$ cat src/rtl/rr_grant_scheduler.sv
// Four-requester round-robin scheduler with a one-hot grant decoded from a registered index/valid pair.
// Optional hold-time limit with a timeout pulse is compiled in by defining RR_GRANT_TIMEOUT_EN.
module rr_grant_scheduler #(
   parameter int unsigned MAX_HOLD = 8
) (
   input  logic       clk,
   input  logic       rst,
   input  logic [3:0] req_in,
   output logic [3:0] gnt_out,
   output logic [1:0] gnt_idx_out,
   output logic       gnt_valid_out,
   output logic       timeout_out
);

   // Handshake: a requester raises req_in[i] and keeps it high while it owns the
   // resource; gnt_out[i] high means ownership, and dropping req_in[i] ends it.
   typedef enum logic {IDLE, GRANT} state_t;

   if (MAX_HOLD < 1 || MAX_HOLD > 255) begin : g_bad_max_hold
      $error("rr_grant_scheduler: MAX_HOLD must be within 1..255");
   end

   state_t     state, state_nxt;
   logic [1:0] ptr, ptr_nxt;
   logic [1:0] idx_q, idx_nxt;
   logic       to_q, to_nxt;
   logic [1:0] pick_idx;
   logic       pick_found;

   // Scan from the farthest offset down so the nearest set bit to ptr wins.
   always_comb begin
      pick_idx   = ptr;
      pick_found = 1'b0;
      for (int i = 3; i >= 0; i--) begin
         if (req_in[ptr + 2'(i)]) begin
            pick_idx   = ptr + 2'(i);
            pick_found = 1'b1;
         end
      end
   end

`ifdef RR_GRANT_TIMEOUT_EN
   logic [7:0] hold_cnt, hold_nxt;
`endif

   always_comb begin
      state_nxt = state;
      ptr_nxt   = ptr;
      idx_nxt   = idx_q;
      to_nxt    = 1'b0;
`ifdef RR_GRANT_TIMEOUT_EN
      hold_nxt  = hold_cnt;
`endif
      case (state)
         IDLE: begin
            if (pick_found) begin
               idx_nxt   = pick_idx;
               state_nxt = GRANT;
`ifdef RR_GRANT_TIMEOUT_EN
               hold_nxt  = 8'd0;
`endif
            end
         end
         GRANT: begin
            if (!req_in[idx_q]) begin
               state_nxt = IDLE;
               ptr_nxt   = idx_q + 2'd1;
            end
`ifdef RR_GRANT_TIMEOUT_EN
            else if (hold_cnt == 8'(MAX_HOLD - 1)) begin
               state_nxt = IDLE;
               ptr_nxt   = idx_q + 2'd1;
               to_nxt    = 1'b1;
            end else begin
               hold_nxt = hold_cnt + 8'd1;
            end
`endif
         end
         default: state_nxt = IDLE;
      endcase
   end

   always_ff @(posedge clk) begin
      if (rst) begin
         state <= IDLE;
         ptr   <= 2'd0;
         idx_q <= 2'd0;
         to_q  <= 1'b0;
      end else begin
         state <= state_nxt;
         ptr   <= ptr_nxt;
         idx_q <= idx_nxt;
         to_q  <= to_nxt;
      end
   end

`ifdef RR_GRANT_TIMEOUT_EN
   always_ff @(posedge clk) begin
      if (rst) hold_cnt <= 8'd0;
      else     hold_cnt <= hold_nxt;
   end
`endif

   assign gnt_valid_out = (state == GRANT);
   assign gnt_idx_out   = idx_q;
   assign timeout_out   = to_q;
   assign gnt_out       = gnt_valid_out ? (4'b0001 << idx_q) : 4'b0000;

endmodule

$ cat config.mk
export PLATFORM = ihp-sg13g2
export DESIGN_NAME = rr_grant_scheduler
export DESIGN_NICKNAME = d
export VERILOG_FILES = /design/src/rtl/rr_grant_scheduler.sv
export SDC_FILE = /design/constraint.sdc
export NUM_CORES = 1
export LEC_CHECK = 0
export BUFFER_PORTS_ARGS = -buffer_cell sg13g2_buf_2
export CAP_MARGIN = 20
export CORE_AREA = 18 18 81 84
export DETAILED_ROUTE_END_ITERATION = 8
export DIE_AREA = 0 0 99 102
export GPL_ROUTABILITY_DRIVEN = 1
export PLACE_DENSITY = 0.32
export SYNTH_ARGS = -nofsm -noshare
export SYNTH_HDL_FRONTEND = slang
export SYNTH_SLANG_ARGS = --single-unit
$ cat constraint.sdc
create_clock -name clk -period 1.04 [get_ports clk]
set_input_delay 0.208 -clock clk [delete_from_list [all_inputs] [get_ports clk]]
set_output_delay 0.208 -clock clk [all_outputs]
set_load 0.1 [all_outputs]
# Word-level counts from Yosys, hierarchy flattened
# Index checks and enable logic that the tools add are counted.
# totals
ff_bits,5
in_bits,6
out_inout_bits,8
wordCells,39
# op_classes
n_addsub,4
order_cmp,5
shifts,1
n_mux,22
bitwise,2
n_reduce_logical,2
# ops
op,n
2-bit by 3-bit < comparator with 1-bit output (second input constant),5
1-bit two-way mux,11
1-bit binary-select mux with 2-bit select,5
2-bit two-way mux,4
2-bit by 1-bit adder with 2-bit output (second input constant),2
2-bit adder (second input constant),2
4-bit two-way mux,1
2-bit AND reduction,2
1-bit by 2-bit left shift with 4-bit output (first input constant),1
1-bit inverter,2
1-bit case mux with 2 select lines,1

# Depth between registers and ports, before layout
# Gate-level depths: netlist (run 1).
# depth
ltp_word,9
depth_mapped,5
depth_no_buf,4

# Worst setup path after synthesis (run 1)
# OpenSTA, ideal clock, no wires.
# synth_path
kind,reg2out
from,register state (netlist: gnt_valid_out)
to,output gnt_out[2]
arrival_ps,1322
required_time_ps,832
path_slack_ps,-490
path_stages_with_launch,3
n_path_buf,0
cell_sequence,dfrbpq_1 > nand2_1 > nor2_1
# synth_between
elab_chain_len,1
# synth_lines
element,line,rtl
start: declaration,23,"state_t state, state_nxt;"
start signal: assignment,90,state <= state_nxt;
4-bit two-way mux,107,assign gnt_out = gnt_valid_out ? (4'b0001 << idx_q) : 4'b0000;
end: declaration,9,"output logic [3:0] gnt_out,"
# Every way passes these cells.

# Final worst setup path (run 1)
# layout_path
from,register idx_q[1] (netlist: gnt_idx_out[1])
to,output gnt_out[1]
# layout_between
elab_chain_len,2
# layout_lines
element,line,rtl
start: declaration,25,"logic [1:0] idx_q, idx_nxt;"
start signal: assignment,92,idx_q <= idx_nxt;
1-bit by 2-bit left shift with 4-bit output,107,
4-bit two-way mux,107,
# Every way passes these cells.

==> key figures, run 1 <==
Status
  – Status: finished, final reports clean

GRT
  – Largest net degree at the start of global routing: 9
  – GRT Metal3 Usage: 3.20%
  – GR Layer Usage Metal4: 0%
  – Final global-route overflow total: 0
  – Initial antenna violation count: 0
  – Vias in the first global route: 357
  – GR Util Metal2: 5.97%
  – Total Routing Usage GR: 2.22%
  – First-pass GRT wire length: between 2 and 2.5 mm
  – Most used routing layer: Metal2

Final layout
  – Fraction of layout cells with a size suffix above 1: 36.2%
  – Synth-to-Final Area Change: 26.9%
  – Final nets: 76
  – Most frequent cells in the layout: buf_2, nor2_2, inv_1, nor2_1, tiehi
  – Fill cells: 307
  – N_diodes: 0
  – Commonest non-fill, non-tap cell in the layout: buf_2
  – Footprint of the multi-input gates: 403 sq um
  – Flip-flop and latch area: 250 sq um

Clock network
  – Post-CTS setup buffers: 0
  – Clock latency reported for the late side of the worst-skew pair: approximately 0.14 ns
  – Post-CTS sizing: 1
  – Root Buffer: buf_2
  – CTS tree: built
  – CTS Buffer Depth: 2
  – TritonCTS Buffers: 3
  – Hold_buf cts: 0
  – Worst-path clk slew: ~0.04 ns
  – Number of H-tree levels: 1
  – Clock sink count: 5

Routing
  – Initial DRC count: 12
  – DR DRC count: 0
  – Vias per cell: around 5.1
  – Via count: 351
  – Final WL: approximately 1.5 mm
  – Drt first pass iters: 4
  – Average wire per standard cell: ~22 microns
  – Antenna Nets Post-Route: 0

Floorplan
  – Std-Cell Rows: 17
  – Die Span Y: ~100 microns
  – Die W: 99 microns
  – Initial Util: 17.5%
  – Tap Cells: 0
  – Die footprint: 10100 sq um
  – Ports: 14
  – Core Footprint: about 4000 sq um

Logic synthesis
  – YS warnings: 1
  – Seq cells post-synth: 5
  – Netlist cell types: 22
  – Register area share after synthesis: approximately a third
  – Mapped Area: 700 sq um
  – Syn Area/Cell: 14.0 sq um
  – Cells after Synth: 50

Timing
  – Max_slew headroom: 91.5%
  – Slew Viols, Final: 0
  – Clk_skew: 0.00294 ns
  – Final setup vio count: 0
  – Max Clk Rate: 1.01 GHz
  – Worst-Margin Slew: 0.214 ns
  – Hold Fails Final Rpt: 0
  – Max-fanout violation count: 0
  – Final Critical Period: 0.986 ns
  – Crit share post-route: a little over nine tenths
  – Worst hold margin: 0.244 ns

Setup path
  – Worst Path Buf+Inv: 1
  – Peak fanout along the critical path: 5
  – CP startpoint kind: flop
  – Crit path kind: flop to output pin
  – Slowest library cell on the worst path: dfrbpq_2
  – CP max stage delay: roughly 0.21 ns
  – Family with the most delay on the worst path: simple AND/OR/NAND/NOR gates
  – Worst path cell trace: nand2b_1, nor2_2, buf_4
  – Crit path required time: between 0.8 and 0.9 ns
  – CP endpoint kind: output pin
  – Critical Path AT: 0.78 ns

Worst hold path
  – Hold Path Class: primary input to flop

Power
  – Leakage: 194 nW
  – Power Dens Cells: just under 700 nW/um^2
  – Worst VDD drop: 0.784 mV
  – Power Total: 0.610 mW

Flow run
  – Max-Cap Viols: 0

Placed design
  – GPL Wtd Cong: 0.483
  – IO buf count: 12
  – Dpl hpwl: 1.22 mm
## cells in the mapped netlist
| cell | instances | area, sq um |
|---|---|---|
| nor2_1 | 9 | 65.3 |
| dfrbpq_1 | 5 | 245 |
| inv_1 | 4 | 21.8 |
| mux2_1 | 4 | 72.6 |
| nor2b_1 | 4 | 36.3 |
| nor2_2 | 3 | 32.7 |
| o21ai_1 | 3 | 27.2 |
| a221oi_1 | 2 | 29.0 |
| nor3_1 | 2 | 18.1 |
| nor4_1 | 2 | 21.8 |
| a21o_1 | 1 | 12.7 |
| a21oi_1 | 1 | 9.07 |
| a22oi_1 | 1 | 10.8 |
| buf_1 | 1 | 7.26 |
| buf_8 | 1 | 23.6 |
| nand2_1 | 1 | 7.26 |
| nand2b_1 | 1 | 9.07 |
| nand3b_1 | 1 | 12.7 |
| or2_1 | 1 | 9.07 |
| tiehi | 1 | 7.26 |
| tielo | 1 | 7.26 |
| xnor2_1 | 1 | 14.5 |
## cell type report
type,instances,share of cell area (%)
clock buffer,3,3.06
clock inverter,1,0.612
inverter,4,2.45
multi-input combinational,37,45.3
sequential,5,28.2
tie,6,4.90
timing repair buffer,13,15.5
## power breakdown
group | switching (mW) | internal [mW]
sequential | 0.0158 | 0.288
combinational | 0.136 | 0.0622
clock | 0.0478 | 0.0594
## metal layers
metal   wire length, microns  vias to the layer above
Metal1                     -                      202
Metal2                   897                      149
Metal3                   604                        0
Metal4                     0                        0
Metal5                     0                        -
## state kept, by name, indices dropped and copies added, names as in the netlist
signal / cells
gnt_idx_out: 2
gnt_valid_out: 1
ptr: 2
## worst paths after layout
path,start,end,slack (ns),cells past startpoint
hold reg to reg,gnt_valid_out,gnt_valid_out,0.34,2
setup / recovery,gnt_idx_out[1],gnt_out[1],0.05,3
hold / removal,rst,gnt_idx_out[1],0.24,2
setup reg to reg,gnt_idx_out[0],ptr[0],0.24,4
## cells by family after synthesis
logic type                after synthesis  share of synthesized area [%]
other                                   2                           2.07
muxes                                   4                           10.4
DFF                                     5                           35.0
xor gates and xnor gates                1                           2.07
and+or+nand+nor                        24                           30.3
AOI/OAI and AO/OA                       8                           12.7
buffers and inverters                   6                           7.51
## through the flow
stage	util, %	setup slack, ns	area (sq um)	TNS, ns	instances
after CTS	21.8	0.00510	873	0	69
after global routing	22.2	-0.00239	889	-0.00239	69
final	22.2	0.0536	889	0	69
after floorplan	-	-0.0547	749	-0.208	54
after detailed placement	20.8	0.147	835	0	65
after global placement	20.8	0.133	835	0	65
Note: power is estimated with default switching activity, not from simulation.
==> run 2: changes to the inputs <==
--- a/config.mk
+++ b/config.mk
@@ -12,6 +12,7 @@
 export DIE_AREA = 0 0 99 102
 export GPL_ROUTABILITY_DRIVEN = 1
 export PLACE_DENSITY = 0.32
+export RECOVER_POWER = 100
 export SYNTH_ARGS = -nofsm -noshare
 export SYNTH_HDL_FRONTEND = slang
 export SYNTH_SLANG_ARGS = --single-unit
==> key figures, run 2 (same netlist as run 1, synthesis figures left out) <==
Status
  – Status: finished, final reports clean

Clock network
  – Post-CTS setup buffers: 0 (unchanged)
  – Number of H-tree levels: 1 (unchanged)
  – CTS Buffer Depth: 2 (unchanged)
  – Clock latency reported for the late side of the worst-skew pair: 0.14 ns (about the same)
  – Clock sink count: 5 (unchanged)
  – Hold_buf cts: 0 (unchanged)
  – Root Buffer: buf_2
  – CTS tree: built
  – Post-CTS sizing: 1 (unchanged)
  – Worst-path clk slew: 0.04 ns (about the same)
  – TritonCTS Buffers: 3 (unchanged)

Power
  – Internal power: 0.406 mW (-1.0%)
  – Net switching power: 0.198 mW (-0.99%)
  – Worst VDD drop: 0.754 mV (-3.7%)
  – Leakage: 194 nW (+0.13%)
  – Reg power frac: 50.2% (+0.3 points)
  – Combinational Power Share: 32.0% (-0.5 points)
  – Clk pwr share: 17.8% (+0.2 points)
  – Power Total: 0.603 mW (-1.0%)
  – Power Dens Cells: 693 nW/um^2 (+1.0%)
  – Sw Share: 32.7% (about the same)

GRT
  – Vias in the first global route: 357 (unchanged)
  – Largest net degree at the start of global routing: 9 (unchanged)
  – Final global-route overflow total: 0 (unchanged)
  – First-pass GRT wire length: 2.27 mm (unchanged)
  – Total Routing Usage GR: 2.22% (unchanged)
  – Initial antenna violation count: 0 (unchanged)

Floorplan
  – Ports: 14 (unchanged)
  – Die Span Y: 102 microns (unchanged)
  – Die footprint: 10100 sq um (unchanged)
  – Initial Util: 17.5% (unchanged)
  – Tap Cells: 0 (unchanged)
  – Die W: 99 microns (unchanged)
  – Std-Cell Rows: 17 (unchanged)
  – Core Footprint: 4010 sq um (unchanged)

Routing
  – Initial DRC count: 11 (-1)
  – Antenna Nets Post-Route: 0 (unchanged)
  – Average wire per standard cell: 21.5 microns (-1.0%)
  – Via count: 354 (+0.85%)
  – Drt first pass iters: 4 (unchanged)
  – Final WL: 1.49 mm (-1.0%)
  – Vias per cell: 5.13 (+0.85%)
  – DR DRC count: 0 (unchanged)

Setup path
  – Crit path kind: flop to output pin
  – R2R cell count: 4 (unchanged)
  – CP endpoint kind: output pin
  – CP startpoint kind: flop
  – Family with the most delay on the worst path: simple AND/OR/NAND/NOR gates
  – Worst path cell trace: nand2b_1, nor2_2, buf_4
  – Peak fanout along the critical path: 5 (unchanged)
  – Crit path required time: 0.83 ns (about the same)
  – R2R Path Start: gnt_idx_out[0]
  – Worst Path Buf+Inv: 1 (unchanged)
  – R2r setup slk: 0.13 ns (-0.11 ns)
  – Critical Path AT: 0.78 ns (about the same)
  – CP max stage delay: 0.21 ns (about the same)
  – Slowest library cell on the worst path: dfrbpq_2
  – RR Endpoint: ptr[0]

Final layout
  – Final nets: 76 (unchanged)
  – Synth-to-Final Area Change: 24.4%
  – Fraction of layout cells with a size suffix above 1: 26.1% (-10 points)
  – Fill cells: 310 (+0.98%)
  – Most frequent cells in the layout: nor2_1, buf_2, inv_1, tiehi
  – N_diodes: 0 (unchanged)
  – Util after Layout: 21.7% (-0.45 points)

Timing
  – Max Clk Rate: 1.01 GHz (about the same)
  – Crit share post-route: 94.8% (about the same)
  – Worst-Margin Slew: 0.418 ns (+0.204 ns)
  – Clk_skew: 0.00295 ns (+0.00000597 ns)
  – Final Critical Period: 0.986 ns (-0.000737 ns)
  – Final setup vio count: 0 (unchanged)
  – Slew Viols, Final: 0 (unchanged)
  – Max-fanout violation count: 0 (unchanged)
  – Max_slew headroom: 83.3% (-8.1 points)
  – Hold Fails Final Rpt: 0 (unchanged)
  – Total Neg Setup Slack: 0 ns (unchanged)

Placed design
  – GPL Wtd Cong: 0.483 (unchanged)
  – IO buf count: 12 (unchanged)
  – Dpl hpwl: 1.22 mm (unchanged)

Worst hold path
  – Hold Startpoint: rst
  – Hold Path Class: primary input to flop
  – Worst Hold End: gnt_idx_out[1]
  – WHS Path Cells: 2 (unchanged)

Flow run
  – Max-Cap Viols: 0 (unchanged)
## run 2: cell types whose count changed in the layout (fill, tap and decap cells not counted)
cell and change:
nor2_2 -3, dfrbpq_1 +1, buf_1 +3, nor2_1 +3, buf_2 -3, dfrbpq_2 -1
## run 2: worst max-delay path by stage
stage	startpoint	endpoint	slack, ns	cells past startpoint
3_3_place_gp	req_in[1]	gnt_idx_out[1]	0.13	5
5_1_grt	gnt_idx_out[1]	gnt_out[0]	-0.001	3
6_report	gnt_idx_out[1]	gnt_out[1]	0.05	3
2_1_floorplan	gnt_idx_out[1]	gnt_out[2]	-0.05	2
4_1_cts	gnt_idx_out[1]	gnt_out[0]	0.005	3
3_5_place_dp	req_in[0]	gnt_idx_out[1]	0.15	5
## run 2: metrics by stage
step	cell area, sq um	hold slack, ns	instances	setup slack, ns
floorplan	749	0.267	54	-0.0547
finish	871	0.244	69	0.0544
global route	871	0.253	69	-0.00102
CTS	873	0.242	69	0.00510
detailed placement	835	0.334	65	0.147
global placement	835	0.344	65	0.133
## run 2: final cells by class
cell class / instances / area, sq um / share of cell area [%]
Timing Repair Buffer: 13 / 132 / 15.2
Sequential cell: 5 / 249 / 28.5
Clock buffer: 3 / 27.2 / 3.13
Inverter: 4 / 21.8 / 2.50
Multi-Input combinational cell: 37 / 392 / 45.0
Clock inverter: 1 / 5.44 / 0.625
Tie cell: 6 / 43.5 / 5.00
## run 2: power by group through the flow
stage	Combinational, mW	Sequential, mW	Clock [mW]
floorplan	0.122	0.341	0
global placement	0.195	0.309	0
detailed placement	0.194	0.308	0
CTS	0.195	0.305	0.109
global route	0.206	0.306	0.118
finish	0.193	0.303	0.107
## run 2: routing by layer
layer | share of wire [%] | wire, microns | vias to the layer above | GRT usage [%]
Metal5 | 0 | 0 | - | 0
Metal4 | 0 | 0 | 0 | 0
Metal1 | - | - | 202 | -
Metal2 | 59 | 880 | 152 | 5.97
Metal3 | 41 | 605 | 0 | 3.20
==> run 3: changes to the inputs <==
==> constraint.sdc (replaced) <==
create_clock -name clk -period 1.04 [get_ports clk]
set_input_delay 0.156 -clock clk [delete_from_list [all_inputs] [get_ports clk]]
set_output_delay 0.156 -clock clk [all_outputs]
set_load 0.1 [all_outputs]
==> key figures, run 3 (same netlist as run 1, synthesis figures left out) <==
Final layout
  – N_diodes: 0 (unchanged)
  – Synth-to-Final Area Change: 21.8%
  – Util after Layout: 21.3% (-0.45 points)
  – Commonest non-fill, non-tap cell in the layout: buf_2
  – Most frequent cells in the layout: buf_2, nor2_1, inv_1, tiehi
  – Fraction of layout cells with a size suffix above 1: 29.0% (+2.9 points)
  – Final nets: 76 (unchanged)

Power
  – Worst VDD drop: 2.32 mV (+210%)
  – Leakage: 195 nW (+0.32%)
  – Power Total: 0.599 mW (-0.72%)
  – Power Dens Cells: 703 nW/um^2 (+1.4%)

Setup path
  – R2R cell count: 4 (unchanged)
  – Critical Path AT: 0.80 ns (+0.02 ns)
  – R2R Path Start: gnt_idx_out[0]
  – RR Endpoint: ptr[1]
  – Crit. Startpoint: gnt_idx_out[1]
  – Worst setup path endpoint: gnt_out[1]
  – CP endpoint kind: output pin
  – Crit path required time: 0.88 ns (+0.05 ns)
  – Crit path kind: flop to output pin
  – Peak fanout along the critical path: 5 (unchanged)
  – CP startpoint kind: flop
  – R2r setup slk: 0.19 ns (+0.06 ns)

Timing
  – Final setup vio count: 0 (unchanged)
  – Max_slew headroom: 83.3% (about the same)
  – Clk_skew: 0.00312 ns (+0.000173 ns)
  – Total Neg Setup Slack: 0 ns (unchanged)
  – Setup repair after global routing missed its margin: false
  – Final Critical Period: 0.960 ns (-0.0254 ns)
  – Slew Viols, Final: 0 (unchanged)
  – Max Clk Rate: 1.04 GHz (+2.6%)
  – Final worst slack: 0.0798 ns (+0.0254 ns)
  – Hold Fails Final Rpt: 0 (unchanged)
  – Crit share post-route: 92.3% (-2.4 points)
  – Max-fanout violation count: 0 (unchanged)
  – Worst-Margin Slew: 0.418 ns (+0.000261 ns)

Placed design
  – DP Worst Slack: 0.183 ns (+0.0363 ns)
  – Dpl hpwl: 1.22 mm (about the same)
  – GPL Wtd Cong: 0.480 (-0.66%)
  – IO buf count: 12 (unchanged)

Clock network
  – CTS tree: built
  – Clock latency reported for the late side of the worst-skew pair: 0.14 ns (about the same)
  – Hold_buf cts: 0 (unchanged)
  – Post-CTS setup buffers: 0 (unchanged)
  – Number of H-tree levels: 1 (unchanged)
  – Post-CTS sizing: 0 (-1)
  – Worst-path clk slew: 0.04 ns (about the same)
  – Clock sink count: 5 (unchanged)
  – CTS Buffer Depth: 2 (unchanged)
  – Root Buffer: buf_2
  – TritonCTS Buffers: 3 (unchanged)

Routing
  – Final WL: 1.51 mm (+1.4%)
  – DR DRC count: 0 (unchanged)
  – Via count: 336 (-5.1%)
  – Vias per cell: 4.87 (-5.1%)
  – Drt first pass iters: 4 (unchanged)
  – Average wire per standard cell: 21.8 microns (+1.4%)
  – Initial DRC count: 31 (+20)
  – Antenna Nets Post-Route: 0 (unchanged)

Floorplan
  – Tap Cells: 0 (unchanged)
  – Initial Util: 17.5% (unchanged)
  – Std-Cell Rows: 17 (unchanged)
  – Core Footprint: 4010 sq um (unchanged)
  – Ports: 14 (unchanged)
  – Die W: 99 microns (unchanged)
  – Die Span Y: 102 microns (unchanged)
  – Die footprint: 10100 sq um (unchanged)

GRT
  – Total Routing Usage GR: 2.36% (+0.14 points)
  – First-pass GRT wire length: 2.49 mm (+9.8%)
  – Largest net degree at the start of global routing: 9 (unchanged)
  – Vias in the first global route: 398 (+11%)
  – Final global-route overflow total: 0 (unchanged)
  – Initial antenna violation count: 0 (unchanged)

Status
  – Status: finished, final reports clean

Worst hold path
  – Hold Path Class: primary input to flop
  – Hold Startpoint: rst

Flow run
  – Max-Cap Viols: 0 (unchanged)
==> run 3: cell types whose count changed in the layout (fill, tap and decap cells not counted) <==
cell / previous run / this run
buf_1: 4 / 3
buf_2: 8 / 13
buf_4: 4 / 0
dfrbpq_1: 3 / 2
dfrbpq_2: 2 / 3
==> run 3: layer usage <==
metal | vias to the layer above | GRT usage [%] | routed length, microns
Metal1 | 202 | - | -
Metal2 | 134 | 6.30 | 918
Metal3 | 0 | 3.42 | 588
Metal4 | 0 | 0 | 0
Metal5 | - | 0 | 0
==> run 3: area by class of cell <==
cell class              instances  area (sq um)
repair buffers                 13           112
flip-flops and latches          5           250
fillers                       311          3160
inverters                       4          21.8
clock inverters                 1          5.44
multi-input cells              37           392
tie cells                       6          43.5
clock buffers                   3          27.2
==> run 3: worst min-delay path by stage <==
| stage | cells past startpoint | slack (ns) | to |
|---|---|---|---|
| final | 2 | 0.20 | gnt_idx_out[1] |
| after global routing | 2 | 0.20 | gnt_idx_out[1] |
| after CTS | 2 | 0.19 | gnt_idx_out[1] |
| after detailed placement | 2 | 0.34 | gnt_idx_out[1] |
| after global placement | 2 | 0.35 | gnt_idx_out[1] |
| after floorplan | 1 | 0.21 | gnt_idx_out[1] |
==> run 3: through the flow <==
step | hold slack, ns | std cells | area, sq um
after CTS | 0.194 | 69 | 867
after floorplan | 0.215 | 54 | 749
after detailed placement | 0.337 | 65 | 835
after global placement | 0.354 | 65 | 835
final | 0.198 | 69 | 853
after global routing | 0.198 | 69 | 853
==> run 3: report_power, final <==
group	internal [mW]	switching [mW]	total [mW]
Combinational	0.0548	0.134	0.189
Clock	0.0593	0.0468	0.106
Sequential	0.288	0.0159	0.304
Total	0.402	0.196	0.599
==> run 3: worst max-delay path: stages (launching register included) <==
cell,delay [ns]
dfrbpq_2,0.21
nand2b_1,0.16
nor2_2,0.08
buf_2,0.22
